**src/rtl/reg_scoreboard.sv**
```systemverilog
// Register scoreboard: counts in-flight writes per register and flags RAW and capacity hazards at decode.
// Latency: stall/issue_ack are combinational (0 cycles); pend, busy, wb_err, stall_cnt update on the next edge.
// Backpressure: stall holds the instruction in decode; issue_ack is raised only with no hazard and no flush.
module reg_scoreboard #(
  parameter int BYPASS  = 1,
  parameter int MAXPEND = 3
) (
  input  logic        clk,
  input  logic        rst,
  input  logic        issue_valid,
  input  logic [2:0]  issue_rreg1,
  input  logic [2:0]  issue_rreg2,
  input  logic        issue_use1,
  input  logic        issue_use2,
  input  logic        issue_we,
  input  logic [2:0]  issue_wreg,
  input  logic        wb_valid,
  input  logic [2:0]  wb_wreg,
  input  logic        flush,
  output logic        stall,
  output logic        issue_ack,
  output logic        busy,
  output logic        wb_err,
  output logic [15:0] stall_cnt
);

  localparam logic [1:0] MAXP = 2'(MAXPEND);

  logic [1:0] pend     [8];
  logic [1:0] pend_nxt [8];
  logic [7:0] inc_v;
  logic [7:0] dec_v;
  logic       raw1;
  logic       raw2;
  logic       cap_hz;
  logic       wb_zero;
  logic       busy_nxt;

  // Hazard detection against the current pending counts; a retiring last write may be bypassed.
  always_comb begin
    raw1 = issue_use1 && (pend[issue_rreg1] != 2'd0);
    if ((BYPASS != 0) && wb_valid && (wb_wreg == issue_rreg1) && (pend[issue_rreg1] == 2'd1))
      raw1 = 1'b0;
    raw2 = issue_use2 && (pend[issue_rreg2] != 2'd0);
    if ((BYPASS != 0) && wb_valid && (wb_wreg == issue_rreg2) && (pend[issue_rreg2] == 2'd1))
      raw2 = 1'b0;
    cap_hz = issue_we && (pend[issue_wreg] == MAXP) && !(wb_valid && (wb_wreg == issue_wreg));
  end

  assign stall     = issue_valid && (raw1 || raw2 || cap_hz);
  assign issue_ack = issue_valid && !stall && !flush;
  assign wb_zero   = wb_valid && (pend[wb_wreg] == 2'd0);

  // Next pending counts: flush clears everything, a same-register issue and retire cancel out.
  always_comb begin
    inc_v    = '0;
    dec_v    = '0;
    busy_nxt = 1'b0;
    if (issue_ack && issue_we)
      inc_v[issue_wreg] = 1'b1;
    if (wb_valid && (pend[wb_wreg] != 2'd0))
      dec_v[wb_wreg] = 1'b1;
    for (int r = 0; r < 8; r++) begin
      pend_nxt[r] = pend[r];
      if (flush)
        pend_nxt[r] = 2'd0;
      else if (inc_v[r] && !dec_v[r] && (pend[r] != MAXP))
        pend_nxt[r] = pend[r] + 2'd1;
      else if (dec_v[r] && !inc_v[r])
        pend_nxt[r] = pend[r] - 2'd1;
      busy_nxt = busy_nxt | (pend_nxt[r] != 2'd0);
    end
  end

  // Pending counters and busy flag.
  always_ff @(posedge clk or negedge rst) begin
    if (!rst) begin
      for (int r = 0; r < 8; r++) pend[r] <= 2'd0;
      busy <= 1'b0;
    end else begin
      for (int r = 0; r < 8; r++) pend[r] <= pend_nxt[r];
      busy <= busy_nxt;
    end
  end

  // Sticky error for a writeback that finds nothing pending; flush does not mask it.
  always_ff @(posedge clk or negedge rst) begin
    if (!rst)         wb_err <= 1'b0;
    else if (wb_zero) wb_err <= 1'b1;
  end

  // Saturating count of cycles in which decode was held.
  always_ff @(posedge clk or negedge rst) begin
    if (!rst)
      stall_cnt <= 16'd0;
    else if (issue_valid && stall && (stall_cnt != 16'hFFFF))
      stall_cnt <= stall_cnt + 16'd1;
  end

endmodule

```
**config.mk**
```make
export PLATFORM = ihp-sg13g2
export DESIGN_NAME = reg_scoreboard
export DESIGN_NICKNAME = d
export VERILOG_FILES = /design/src/rtl/reg_scoreboard.sv
export SDC_FILE = /design/constraint.sdc
export NUM_CORES = 1
export LEC_CHECK = 0
export BUFFER_PORTS_ARGS = -buffer_cell sg13g2_buf_2
export CAP_MARGIN = 25
export CORE_UTILIZATION = 50
export DETAILED_ROUTE_END_ITERATION = 8
export GPL_ROUTABILITY_DRIVEN = 0
export HOLD_SLACK_MARGIN = 0.02
export PLACE_DENSITY = 0.77
export SYNTH_ARGS = -nofsm -noshare
export SYNTH_HDL_FRONTEND = slang
export SYNTH_SLANG_ARGS = --single-unit
```
**constraint.sdc**
```tcl
create_clock -name clk -period 3.3 [get_ports clk]
set_clock_uncertainty 0.1 [all_clocks]
set_input_delay 0.165 -clock clk [delete_from_list [all_inputs] [get_ports clk]]
set_output_delay 0.165 -clock clk [all_outputs]
set_load 0.005 [all_outputs]
```
After elaboration in Yosys (flattened, before gate mapping):

Index checks and enable logic that the tools add are counted.

* memory bits (writable): 0
* bits in latches: 0
* register bits after elaboration: 34
* logic and storage cells: 182
* memories kept: 0
* ROM bits: 0

* $mul: 0
* add/sub/neg operators: 17
* magnitude comparators: 8
* equal/unequal tests: 15
* multiplexer cells: 44
* div/mod/pow operators: 0
* reductions and logical operators: 76
* shift-type cells: 0
* bitwise operators: 11

Operators by type and width (count)
* $mux W2: 32
* $logic_and A1 B1 Y1: 43
* $bmux W2 S3: 4
* $reduce_bool A2 Y1: 11
* $logic_not A1 Y1: 19
* $add A16 B1 Y16 const B: 1
* $add A2 B1 Y2 const B: 8
* $ge A4 B4 Y1 const B: 4
* $mux W8: 2
* $ne A16 B16 Y1 const B: 1
* $ne A2 B2 Y1 const B: 8
* $not A3 Y4: 4
* $sub A2 B1 Y2 const B: 8
* $eq A3 B3 Y1: 3
* $lt A3 B4 Y1 const B: 2
* $or A1 B1 Y1: 7
* $demux W1 S3: 2
* $ge A3 B1 Y1 const B: 2
* $eq A2 B1 Y1 const B: 2
* $mux W1: 4
* $eq A2 B2 Y1 const B: 1
* $logic_not A2 Y1: 1
* $logic_or A1 B1 Y1: 2

Longest topological paths before layout:

* depth after elaboration: 28
* gate-level depth with buffers: 12
* depth with buffers taken out: 10

Worst setup path after synthesis:

No wires, ideal clock.

* path type: input -> register
* start: in issue_rreg2[2]
* end: reg busy
* buffers on the path: 2
* setup time: 134 ps
* arrival time: 1482 ps
* setup slack: 1584 ps
* stages on the path: 12
* cells stage by stage: buf_4 mux2_1 nor3_1 a221oi_1 a22oi_1 nand4_1 buf_4 nor3_2 and2_2 a221oi_1 nor4_2 nand4_1

* longest elaborated chain between the ends: 28
* elaborated cells on any way between the ends: 90

RTL lines
* start, declared: RTL line 12 `input logic [2:0] issue_rreg2,`
* $not A3 Y4 (not written as such): RTL line 44, 45
* $bmux W2 S3: RTL line 44, 45
* $mux W2 (not written as such) (2 in a row): RTL line 44, 45
* $eq A2 B1 Y1 / $reduce_bool A2 Y1 (equally long branches): RTL line 45, 44
* $logic_and A1 B1 Y1 (on tied branches): RTL line 45, 44
* $mux W1 (*): RTL line 45 `if ((BYPASS != 0) && wb_valid && (wb_wreg == issue_rreg2) && (pend[issue_rreg2] == 2'd1))`
* $logic_or A1 B1 Y1 (*) (2 in a row): RTL line 50 `assign stall = issue_valid && (raw1 || raw2 || cap_hz);`
* $logic_and A1 B1 Y1 (*): RTL line 50
* (+6 left out)
* $logic_and A1 B1 Y1: RTL line 69 `else if (dec_v[r] && !inc_v[r])`
* $mux W2: RTL line 69
* $mux W2: RTL line 67 `else if (inc_v[r] && !dec_v[r] && (pend[r] != MAXP))`
* $mux W2: RTL line 65 `if (flush)`
* $reduce_bool A2 Y1: RTL line 71 `busy_nxt = busy_nxt | (pend_nxt[r] != 2'd0);`
* $or A1 B1 Y1 (6 in a row): RTL line 71
* $or A1 B1 Y1 (*): RTL line 71
* net busy_nxt: RTL line 37 `logic busy_nxt;`
* end signal, assigned: RTL line 82 `busy <= busy_nxt;`
* end, declared: RTL line 22 `output logic busy,`

The timed path passes the listed nets; every way through them passes the cells marked *. The select of a mux whose other input is x is not followed.
A chain may end at the register's enable or synchronous reset.

Worst setup path after layout:

* start: reg pend[15] (netlist name)
* end: reg busy

* longest elaborated chain between the ends: 27
* elaborated cells on any way between the ends: 118

RTL lines
* start, declared: RTL line 29 `logic [1:0] pend [8];`
* $bmux W2 S3 (on tied branches)
* $mux W2 (on tied branches) (2 in a row)
* $eq A2 B1 Y1, or another cell as far along: RTL line 42 `if ((BYPASS != 0) && wb_valid && (wb_wreg == issue_rreg1) && (pend[issue_rreg1] == 2'd1))`
* $logic_and A1 B1 Y1 (on tied branches)
* $mux W1 (on tied branches): RTL line 42, 45
* $logic_or A1 B1 Y1 (2 in a row): RTL line 50
* $logic_and A1 B1 Y1: RTL line 50
* $logic_not A1 Y1: RTL line 51 `assign issue_ack = issue_valid && !stall && !flush;`
* (+5 left out)
* $logic_and A1 B1 Y1: RTL line 69
* $mux W2: RTL line 69
* $mux W2: RTL line 67
* $mux W2: RTL line 65
* $reduce_bool A2 Y1: RTL line 71
* $or A1 B1 Y1 (6 in a row): RTL line 71
* $or A1 B1 Y1 (*): RTL line 71
* net busy_nxt: RTL line 37

Marked as above.

==> impl_results.md <==
* Area share of and/or/nand/nor cells after synthesis at slightly below 30%
* Post-DP HPWL at 7.72 mm
* Worst setup path category: flip-flop to flip-flop
* CTS clk-pin slew, worst paths at about 0.040 ns
* XOR/XNOR share of the synthesized area at a little over a tenth
* Setup repair after global routing missed its margin: no
* Initial Util at a little over half
* Maximum number of pins on one net before global-route repair at 9
* Placed Cells at around 360
* Post-CTS Hold Buffers at 1
* Final setup vio count at 0
* DRC violation total after the first TritonRoute iteration at ~290
* Total vias in the final route at about 2,500
* Number of distinct standard cells referenced by the synthesized netlist at 35
* Resized Gates After CTS at 0
* Wire length on Metal2 at between 4 and 5 mm
* Startpoint of the worst-slack reg-to-reg timing path: pend[15]$_DFF_PN0_
* Pins over their fanout limit at 0
* Proportion of synthesized chip area in sequential cells at 34.0%
* Total DRC errors in the routed layout at 0
* Maximum buffer depth of the clock tree at 2
* Die Area at around 18,000 um2
* Data arrival time of the worst path at roughly 2.1 ns
* Worst hold margin at 0.0767 ns
* Post-synthesis compound-gate area fraction at approximately a tenth
* Most frequent cell after synthesis: sg13g2_dfrbpq_1
* Setup total negative slack at 0 ns
* CTS Root Cell: sg13g2_buf_4
* Maximum Capacitance Violations at 0
* Post-Syn Nets at 343
* Metal3 wirelength from detailed routing at about 4.2 mm
* Routed Wire Length at between 9 and 10 mm
* Global-route wire length before repair at about 16 mm
* Worst Setup Start Kind: flip-flop
* Proportion of layout cells with a drive suffix above 1 at around 15%
* Share of Yosys cell area claimed by the top area cell type at 34.0%
* Main combinational cell family by area after synthesis: simple AND/OR/NAND/NOR gates
* Horizontal die dimension at between 100 and 150 um
* Skew-Pair Late Insertion Delay at 0.22 ns
* Number of tap instances at 0
* Number of buffers inserted to repair setup after CTS at 0
* Relative slew slack at between 80% and 90%
* NumNets Final at between 300 and 400
* Die Y at around 130 um
* Post-Layout Cell Count at roughly 380
* R2r setup slk at about 1.2 ns
* Routed wire length per instance at 26.0 um
* Utilization after layout at 56.2%
* Area of the mapped netlist at roughly 4900 um2
* Yosys warnings at 1
* Leading cell types by total area after synthesis: sg13g2_dfrbpq_1 (34%), sg13g2_xnor2_1 (8.9%), sg13g2_o21ai_1 (5.7%)
* DR pass1 iterations at 4
* Cts bufs inserted at 9
* Maximum operating frequency at approximately 470 MHz
* Multiplexer fraction of the synthesized cell area at 7.66%
* Via count of the first global-routing pass at between 2,000 and 2,500
* Post-synth top flop: sg13g2_dfrbpq_1
* Max IR drop VDD at about 0.0017 V
* Metal4 wire length at a little under 700 um
* Number of buffers inserted by port buffering at 39
* Cell types with the highest counts after synthesis: sg13g2_dfrbpq_1 (34), sg13g2_o21ai_1 (31), sg13g2_xnor2_1 (30)
* Mapped Cells at around 320
* Clock sink count at 34
* Flops & latches, synth at 34
* Leakage Power at around 280 nW
* Placement Rows at 25
* Library cell with the largest summed area after synthesis: sg13g2_dfrbpq_1
* Final critical-path required period at about 2.1 ns
* Final Slew Violations at 0
* Power Density at between 150 and 200 nW/um2
* Synth-to-Final Area Change at 6.58%
* Routed via count divided by cell count at 6.67
* Capturing point of the worst reg2reg path: busy$_DFF_PN0_
* Min-delay worst type: input pin to async pin
* Antenna-violating nets left at 0
* Depth of the worst register-to-register path at 11
* H-tree lvl count at 3
* Fin crit share at roughly 64%
* Worst Tran Pin Value at between 0.3 and 0.4 ns
* Number of antenna cells inserted at 0
* Maximum fanout along the worst path at 8
* Endpoint kind of the worst setup timing path: flip-flop
* Final-report hold violation count at 0
* Antenna violations before repair at 0
* Combined global-route utilization of all metal layers at approximately 7.8%
* Top-Level Pins at 40
* Result of the run: finished, final reports clean
* Total power consumption of the routed design at 959 uW
* Standard cell core area at roughly 9300 um2
* TritonCTS clock tree: done
* Data required time of the worst path at approximately 3.3 ns
* GR Overflow Total at 0
* Per-instance average area after synthesis at 15.2 um2
* Top metal layer carrying routed signals: Metal4
[cells in the final DEF (no fill, tap or decap), types with 4 or more instances in the layout]
cell type	synthesis	layout
sg13g2_buf_2	1	39
sg13g2_dfrbpq_1	34	34
sg13g2_o21ai_1	31	31
sg13g2_xnor2_1	30	30
sg13g2_nor2_1	28	28
sg13g2_nand2_1	23	23
sg13g2_inv_1	15	21
sg13g2_nand4_1	15	15
sg13g2_nand2b_1	15	15
sg13g2_nor3_1	15	15
sg13g2_buf_1	2	15
sg13g2_nor2b_1	13	13
sg13g2_nand3_1	13	13
sg13g2_a21oi_1	12	12
sg13g2_buf_4	6	9
sg13g2_mux2_1	8	8
sg13g2_and2_1	7	7
sg13g2_nor4_1	6	6
sg13g2_xor2_1	6	6
sg13g2_a221oi_1	5	5
sg13g2_mux4_1	5	5
sg13g2_nand3b_1	4	4
[kinds of logic after synthesis]
logic type	count (synthesis)
AND/OR/NAND/NOR	154
multiplexers	15
buffers and inverters	31
flip-flops	34
AO/OA/AOI/OAI	53
XOR/XNOR	36
[worst max-delay path, stage by stage (launching register included)]
cell	delay [ns]
sg13g2_dfrbpq_1	0.18
sg13g2_buf_1	0.16
sg13g2_mux4_1	0.21
sg13g2_mux2_1	0.12
sg13g2_nand2_1	0.04
sg13g2_nand4_1	0.20
sg13g2_buf_1	0.21
sg13g2_nor3_2	0.22
sg13g2_and2_2	0.20
sg13g2_a221oi_1	0.10
sg13g2_nor4_2	0.15
sg13g2_nand4_1	0.09
[where the power goes]
part           switching [mW]  internal (mW)
clock network          0.0983          0.105
logic                  0.0652         0.0662
registers              0.0270          0.597
total                   0.190          0.768
[worst max-delay path by stage]
stage,start,cells after the start,slack (ns),to
after floorplan,issue_rreg2[2],12,1.58,busy$_DFF_PN0_
after global placement,issue_rreg1[1],11,1.24,busy$_DFF_PN0_
after detailed placement,issue_wreg[2],11,1.20,stall_cnt[7]$_DFFE_PN0P_
after CTS,pend[15]$_DFF_PN0_,11,1.19,busy$_DFF_PN0_
after global routing,pend[15]$_DFF_PN0_,11,1.04,busy$_DFF_PN0_
final,pend[15]$_DFF_PN0_,11,1.18,busy$_DFF_PN0_
[layer usage]
layer | global-route usage [%] | up-vias
Metal1 | - | 1260
Metal2 | 20.6 | 1125
Metal3 | 11.5 | 130
Metal4 | 0 | 0
Metal5 | 0 | -
[flip-flops by register name, summed over array words and instances, names as in the netlist]
signal	flops
pend	16
busy	1
wb_err	1
stall_cnt	16
[through the flow]
step	worst slack [ns]	area [um2]
after global routing	1.04	5230
final	1.18	5230
after CTS	1.19	5230
after floorplan	1.58	4910
after global placement	1.24	5050
after detailed placement	1.20	5050
[layout make-up]
type	count	area (um2)
fillers	513	4070
multi-input cells	258	2840
flip-flops and latches	34	1670
repair buffers	55	479
clock buffers	9	131
inverters	15	81.6
clock inverters	6	32.7
Power figures use the tool's default switching activity.
